--- src/rtl/fc_trainer.sv ---
// fc_trainer: sequences one fc layer through accept, forward, capture, backward and result handshake per sample
module fc_trainer #(
   parameter int N = 9,
   parameter int FD_CYCLES = 100,
   parameter int BK_CYCLES = 100,
   parameter int OSC_HALF = 2
) (
   input  logic                   clk_in,
   input  logic                   rst_in,
   input  logic                   sample_valid,
   output logic                   sample_ready,
   input  logic [N-1:0]           sample_x,
   input  logic [N-1:0]           sample_target,
   output logic                   fd_prop,
   output logic                   bk_prop,
   output logic [N-1:0]           fin,
   output logic [N-1:0]           bin,
   input  logic [N-1:0]           fout,
   output logic                   oscillator,
   output logic                   result_valid,
   input  logic                   result_ready,
   output logic [N-1:0]           result_out,
   output logic [$clog2(N+1)-1:0] result_errors
);
   localparam int CW = $clog2((FD_CYCLES > BK_CYCLES ? FD_CYCLES : BK_CYCLES) + 1);
   localparam int EW = $clog2(N + 1);
   localparam int OW = $clog2(OSC_HALF + 1);
   typedef enum logic [2:0] {IDLE, FWD, CAPTURE, BWD, DONE} state_t;
   state_t state, state_n;
   logic [CW-1:0] cnt, cnt_n;
   logic [OW-1:0] osc_cnt;
   logic [N-1:0] target, err, err_c;
   logic [EW-1:0] pc;
   assign sample_ready = state == IDLE && !rst_in;
   assign err_c = fout ^ target;
   always_comb begin
      pc = '0;
      for (int i = 0; i < N; i++) pc = pc + EW'(err_c[i]);
   end
   always_comb begin
      state_n = state;
      cnt_n = cnt - CW'(1);
      case (state)
         IDLE: if (sample_valid) begin
            state_n = FWD;
            cnt_n = CW'(FD_CYCLES - 1);
         end
         FWD: state_n = cnt == '0 ? CAPTURE : FWD;
         CAPTURE: begin
            state_n = pc == '0 ? DONE : BWD;
            cnt_n = CW'(BK_CYCLES - 1);
         end
         BWD: state_n = cnt == '0 ? DONE : BWD;
         DONE: state_n = result_ready ? IDLE : DONE;
         default: state_n = IDLE;
      endcase
   end
   always_ff @(posedge clk_in) begin
      if (rst_in) begin
         state <= IDLE;
         cnt <= '0;
         fin <= '0;
         target <= '0;
         err <= '0;
         bin <= '0;
         fd_prop <= 1'b0;
         bk_prop <= 1'b0;
         result_valid <= 1'b0;
         result_out <= '0;
         result_errors <= '0;
         osc_cnt <= '0;
         oscillator <= 1'b0;
      end else begin
         state <= state_n;
         cnt <= cnt_n;
         if (state == IDLE && sample_valid) begin
            fin <= sample_x;
            target <= sample_target;
         end
         if (state == CAPTURE) begin
            result_out <= fout;
            err <= err_c;
            result_errors <= pc;
         end
         fd_prop <= state_n == FWD;
         bk_prop <= state_n == BWD;
         bin <= state_n == BWD ? (state == CAPTURE ? err_c : err) : '0;
         result_valid <= state_n == DONE;
         osc_cnt <= osc_cnt == OW'(OSC_HALF - 1) ? '0 : osc_cnt + OW'(1);
         oscillator <= osc_cnt == OW'(OSC_HALF - 1) ? !oscillator : oscillator;
      end
   end
endmodule

--- config.mk ---
export PLATFORM = asap7
export DESIGN_NAME = fc_trainer
export DESIGN_NICKNAME = d
export VERILOG_FILES = /design/src/rtl/fc_trainer.sv
export SDC_FILE = /design/constraint.sdc
export NUM_CORES = 1
export LEC_CHECK = 0
export BUFFER_PORTS_ARGS = -buffer_cell BUFx2_ASAP7_75t_R
export CAP_MARGIN = 30
export CELL_PAD_IN_SITES_DETAIL_PLACEMENT = 1
export CELL_PAD_IN_SITES_GLOBAL_PLACEMENT = 1
export CORE_AREA = 2.5 2.5 11.7 13.7
export CORNER = WC
export CTS_BUF_LIST = BUFx8_ASAP7_75t_R
export CTS_CLUSTER_DIAMETER = 40
export DETAILED_ROUTE_END_ITERATION = 6
export DIE_AREA = 0 0 14.2 16.2
export PLACE_DENSITY = 0.78
export SKIP_CTS_REPAIR_TIMING = 1
export SLEW_MARGIN = 5
export SYNTH_ARGS = -nofsm -noshare
export SYNTH_HDL_FRONTEND = slang
export SYNTH_SLANG_ARGS = --single-unit
--- constraint.sdc ---
# times in ps, capacitances in fF
create_clock -name clk_in -period 1241 [get_ports clk_in]
set_input_delay 186.15 -clock clk_in [delete_from_list [all_inputs] [get_ports clk_in]]
set_output_delay 186.15 -clock clk_in [all_outputs]
set_load 3 [all_outputs]
* Yosys cells after proc, flatten, opt, wreduce, memory -nomap -nowiden *
Index checks and enable logic that the tools add are counted.

word-level totals
  logic and storage cells = 51
  register bits = 65

cells by class
  add/sub/neg operators = 10
  bitwise gates (word level) = 2
  mux-type cells = 9
  reduce and logical (&&, ||, !) cells = 9
  eq/ne operators = 8

operator list
  operator             number
  $add 4x1->4          5
  $pmux 3 s5           1
  $pmux 7 s2           1
  $mux 3               4
  $eq 3x2->1 const B   3
  $mux 9               1
  $xor 9x9->9          1
  $logic_not 7->1      1
  $mux 7               1
  $sub 7x1->7 const B  1
  $eq 3x1->1 const B   2
  $eq 3x3->1 const B   2
  $add 3x1->4          1
  $logic_not 4->1      1
  $reduce_or 2->1      2
  $add 2x1->3          1
  $logic_not 3->1      1
  $add 1x1->2          1
  $add 2x1->2 const B  1
  $eq 2x1->1 const B   1
  $logic_and 1x1->1    2
  $logic_not 1->1      2
  $mux 2               1
  $not 1->1            1

* Depth between registers and ports, before layout *
  depth after elaboration = 15
  depth in mapped cells = 15

* Worst setup path after synthesis *
OpenSTA, ideal clock, no wires.

  path kind = input port to flip-flop
  from = input fout[1]
  to = register bin[1]
  stages on the path = 15
  data required time = 1211.0 ps
  arrival time = 943.4 ps
  library setup time = 30.0 ps
  setup slack = 267.7 ps
  path buffers = 1
  path through = XOR2x2 -> INVx1 -> FAx1 -> INVx1 -> FAx1 -> INVx1 -> FAx1 -> INVx1 -> FAx1 -> FAx1 -> INVx1 -> NAND3x1 -> AO32x1 -> BUFx3 -> AND4x2

between the ends
  longest elaborated chain between the ends = 15
  elaborated cells on any way between the ends = 16
  those cells by class = add/sub: 8; eq/ne: 1; mux: 3; bitwise: 2; reduce/logical: 2

ends and longest elaborated chain
  element                           RTL line  RTL
  start: declaration                18        input logic [N-1:0] fout,
  $xor 9x9->9                       35        assign err_c = fout ^ target;
  $add 1x1->2                       38        for (int i = 0; i < N; i++) pc = pc + EW'(err_c[i]);
  $add 2x1->3                       38
  $add 3x1->4                       38
  $add 4x1->4 (5 in series)         38
  via pc[1]                         33        logic [EW-1:0] pc;
  $logic_not 4->1                   50        state_n = pc == '0 ? DONE : BWD;
  $mux 3                            50
  $pmux 3 s5                        43        case (state)
  $eq 3x2->1                        87        bin <= state_n == BWD ? (state == CAPTURE ? err_c : err) : '0;
  $not 1->1 (no source line)        n/a
  $reduce_or 2->1 (no source line)  n/a
  end signal: assignment            87
  end: declaration                  17        output logic [N-1:0] bin,

The timed path passes the listed nets, and every way through them passes these cells.
A chain may end at the register's enable or synchronous reset.

* Worst setup path in the final report *
  from = input fout[1]
  to = register bin[3]

Same word-level chain as after synthesis.

==> results <==
- The combinational group share of total power is 0.322.
- The largest buffer count on any clock path is 2.
- The number of DRC violations after detailed routing is 0.
- The number of fillers in the final layout is 655.
- In this run the count of I/O pins placed on the die edge is 67.
- The worst setup path is of the primary input to flop kind.
- For this run, the number of Yosys warnings is 1.
- At the end of routability-driven placement, the weighted congestion stood at 0.556.
- The share of total power consumed by net switching is 0.319.
- The average instance in the mapped netlist occupies 0.135 um2.
- The floorplan has 40 rows.
- The post-route clock skew is 3.84 ps.
- The die is roughly 14 um wide.
- Counting the buffers created by CTS gives 9.
- The clock period minus worst slack is 992 ps.
- The area added between synthesis and finish is 10.9%.
- The number of clock sinks is 64.
- The y dimension of the die is 16.2 um.
- The fraction of power consumed by the clock network is 0.266.
- The arrival time reported for the critical path endpoint is 1043 ps.
- The path class of the tightest hold or removal check is flop to flop.
- The later pin in the worst-skew pair is clocked with a latency of between 70 and 80 ps.
- The critical path endpoint category is a flop.
- In this run, the number of DRC markers left after iteration 0 of detailed routing was 57.
- The top achievable clock speed is 1010 MHz.
- TritonCTS built the clock tree.
- After synthesis the cells add up to between 40 and 50 um2.
- For this design the static power due to leakage is 0.568 uW.
- The number of nets in the synthesized netlist is 365.
- The final number of hold-violating endpoints is 0.
- The post-synthesis cell count is 328.
- Internal power comes to 95.0 uW.
- The starting utilization of the core area is 0.448.
- The part of the power in registers is 0.412.
- The post-synthesis cell type count is 33.
- CTS built an H-tree with a depth of 3.
- After detailed routing, the total wire length is 881 um.
- The fraction of final layout cells with drive strength greater than 1 is 0.438.
- Setup repair after global routing left no endpoint under its margin.
- The die footprint is 230 um2.
- The worst hold slack across all endpoints is around 97 ps.
- The critical path startpoint category is a primary input.
- The multi-input logic area is 18.6 um2.
- In the global route stage, overall resource usage came out at 0.0470.
- The first-pass GRT wire length is 1370 um.
- Clock-pin slew was measured on the worst setup and hold paths at 20 ps.
- The placed wire-length estimate after detailed placement is around 670 um.
- The max-slew violation total from the final report is 0.
- The overflow left after global routing is 0.
- The flow ran to the end, and the final reports show no timing, DRC or antenna violations.
- The sequential cell area is between 15 and 20 um2.
- The ratio of total power to cell area is 2860 nW/um2.
- Of the synthesized area, sequential elements account for 0.422.
- After synthesis the netlist holds a flip-flop and latch count of 64.
- The first detailed-routing pass ran for 2 iterations.
- The via density per instance is 6.09.
- The actual slew at the worst max-slew pin is 236 ps.
- The maximum number of pins on one net before global-route repair is 44.
- The net switching power of the design is 44.8 uW.
- The count of nets after finishing is 394.
- Buffers placed on the I/O ports in this run total 66.
- Headroom to the max-slew limit came out at 0.262.
- Dividing the detail-routed wire length by the instance count gives 2.00 um.
- In the finished design, the share of the clock period the worst path needs comes to 0.799.
- Summed over all failing endpoints, the final setup total negative slack is 0 ps.
- Across the run, the number of max-cap violations was 0.
- The number of nets still failing antenna checks after routing is 0.
- The worst supply voltage drop on vdd is 786 uV.
- The via count of the first global-routing pass came to around 2,700.
- The via count is 2,686.
- The root buffer cell chosen for the clock tree is BUFx8_ASAP7_75t_R.
- The number of antenna diodes in the final layout is 0.
- The critical path required time is 1292 ps.
- The total setup violations reported at the end of the flow is 0.
- The highest fanout seen on the critical path is 11.
- The area of the placeable core is 98.6 um2.
-- routing by layer --
metal,track usage,vias to the layer above,wire length [um]
M1,-,1095,-
M2,0.0851,1417,320
M3,0.0830,129,381
M4,0.0424,45,129
M5,0.0238,0,50
M6,0,0,0
M7,0,-,0
-- Yosys cell counts --
cell                  count  area, um2
AO21x1_ASAP7_75t_R        2      0.175
OAI21x1_ASAP7_75t_R       1      0.117
BUFx6f_ASAP7_75t_R        4      0.583
NAND2x2_ASAP7_75t_R       1      0.146
AND4x1_ASAP7_75t_R        7      0.714
XOR2x2_ASAP7_75t_R        9       1.44
OR5x1_ASAP7_75t_R         1      0.117
BUFx3_ASAP7_75t_R        16       1.40
AOI211x1_ASAP7_75t_R     10       1.75
BUFx12f_ASAP7_75t_R       1      0.262
OA211x2_ASAP7_75t_R      32       3.73
FAx1_ASAP7_75t_R          6       1.22
AO31x2_ASAP7_75t_R        1      0.233
NAND3x1_ASAP7_75t_R       3      0.481
AND5x1_ASAP7_75t_R        2      0.233
AOI21x1_ASAP7_75t_R       3      0.350
AND3x1_ASAP7_75t_R        6      0.525
BUFx4f_ASAP7_75t_R        1      0.117
OR2x2_ASAP7_75t_R         1     0.0875
BUFx2_ASAP7_75t_R        28       2.04
AOI221x1_ASAP7_75t_R      1      0.204
AND4x2_ASAP7_75t_R        6      0.700
AND2x2_ASAP7_75t_R        3      0.262
OA21x2_ASAP7_75t_R       16       1.63
NOR2x2_ASAP7_75t_R        1      0.146
NOR2x1_ASAP7_75t_R        4      0.350
INVx1_ASAP7_75t_R        56       2.45
INVx2_ASAP7_75t_R         1     0.0583
NAND2x1_ASAP7_75t_R      23       2.01
XNOR2x2_ASAP7_75t_R       5      0.802
AO32x1_ASAP7_75t_R        1      0.117
OR3x1_ASAP7_75t_R        12       1.05
DFFHQNx1_ASAP7_75t_R     64       18.7
-- layout make-up --
cell class / instances / share of cell area
clock buffers: 9 / 0.0321
clock inverters: 6 / 0.00714
inverters: 57 / 0.0515
multi-input cells: 157 / 0.380
flip-flops and latches: 64 / 0.381
well taps: 80 / 0.0476
repair buffers: 68 / 0.101
-- layout by cell type (no fill, tap or decap), drive strengths merged --
| cell | synthesis | final |
|---|---|---|
| OA21 | 16 | 16 |
| OAI21 | 1 | 1 |
| AND3 | 6 | 6 |
| AND5 | 2 | 2 |
| NOR2 | 5 | 5 |
| OA211 | 32 | 32 |
| XOR2 | 9 | 9 |
| INV | 57 | 63 |
| XNOR2 | 5 | 5 |
| OR3 | 12 | 12 |
| AO21 | 2 | 2 |
| AOI21 | 3 | 3 |
| AOI221 | 1 | 1 |
| OR2 | 1 | 1 |
| BUF | 50 | 77 |
| DFFHQN | 64 | 64 |
| FA | 6 | 6 |
| NAND3 | 3 | 3 |
| NAND2 | 24 | 24 |
| AND4 | 13 | 13 |
| AND2 | 3 | 3 |
| OR5 | 1 | 1 |
| AO32 | 1 | 1 |
| AOI211 | 10 | 10 |
| AO31 | 1 | 1 |
-- power groups by stage --
stage               Combinational (uW)  Sequential, uW  Clock (uW)
global placement                  44.7            59.3           0
detailed placement                45.6            59.4           0
finish                            45.2            57.8        37.4
CTS                               45.7            57.9        37.8
global route                      47.8            58.1        39.4
floorplan                         42.6            59.0           0
-- kinds of logic after synthesis --
logic type | Yosys count | share of synthesized area
and+or+nand+nor | 70 | 0.154
DFF | 64 | 0.422
xor gates and xnor gates | 14 | 0.0508
AOI/OAI and AO/OA | 67 | 0.188
buffers and inverters | 107 | 0.156
adders and majority gates | 6 | 0.0277
-- path summary, 6_finish.rpt --
path / startpoint / end / slack [ps] / depth (start not counted)
max: fout[1] / bin[3] / 249 / 15
min: err[2] / err[2] / 97 / 2
max reg2reg: target[1] / bin[3] / 289 / 14
min reg2reg: err[2] / err[2] / 97 / 2
-- registers in the layout, summed over array words and instances (netlist names) --
register,count
fin,9
result_out,9
err,9
bk_prop,1
oscillator,1
result_errors,4
state,2
bin,9
result_valid,1
cnt,7
fd_prop,1
target,9
osc_cnt,2
-- critical path: stages --
cell	delay [ps]
BUFx2_ASAP7_75t_R	26
XOR2x2_ASAP7_75t_R	43
INVx1_ASAP7_75t_R	24
FAx1_ASAP7_75t_R	92
INVx1_ASAP7_75t_R	30
FAx1_ASAP7_75t_R	107
INVx1_ASAP7_75t_R	32
FAx1_ASAP7_75t_R	81
INVx1_ASAP7_75t_R	30
FAx1_ASAP7_75t_R	68
FAx1_ASAP7_75t_R	92
INVx1_ASAP7_75t_R	43
NAND3x1_ASAP7_75t_R	37
AO32x1_ASAP7_75t_R	84
AND4x2_ASAP7_75t_R	64
-- per-stage QoR --
step                       util  setup WS [ps]  total power [uW]  instances  area (um2)
after global placement    0.478            199               104        426        47.1
after CTS                 0.497            244               141        441        49.0
final                     0.497            249               140        441        49.0
after global routing      0.497            205               145        441        49.0
after floorplan               -            268               102        328        44.2
after detailed placement  0.478            163               105        426        47.1
(Power assumes the default switching activity.)
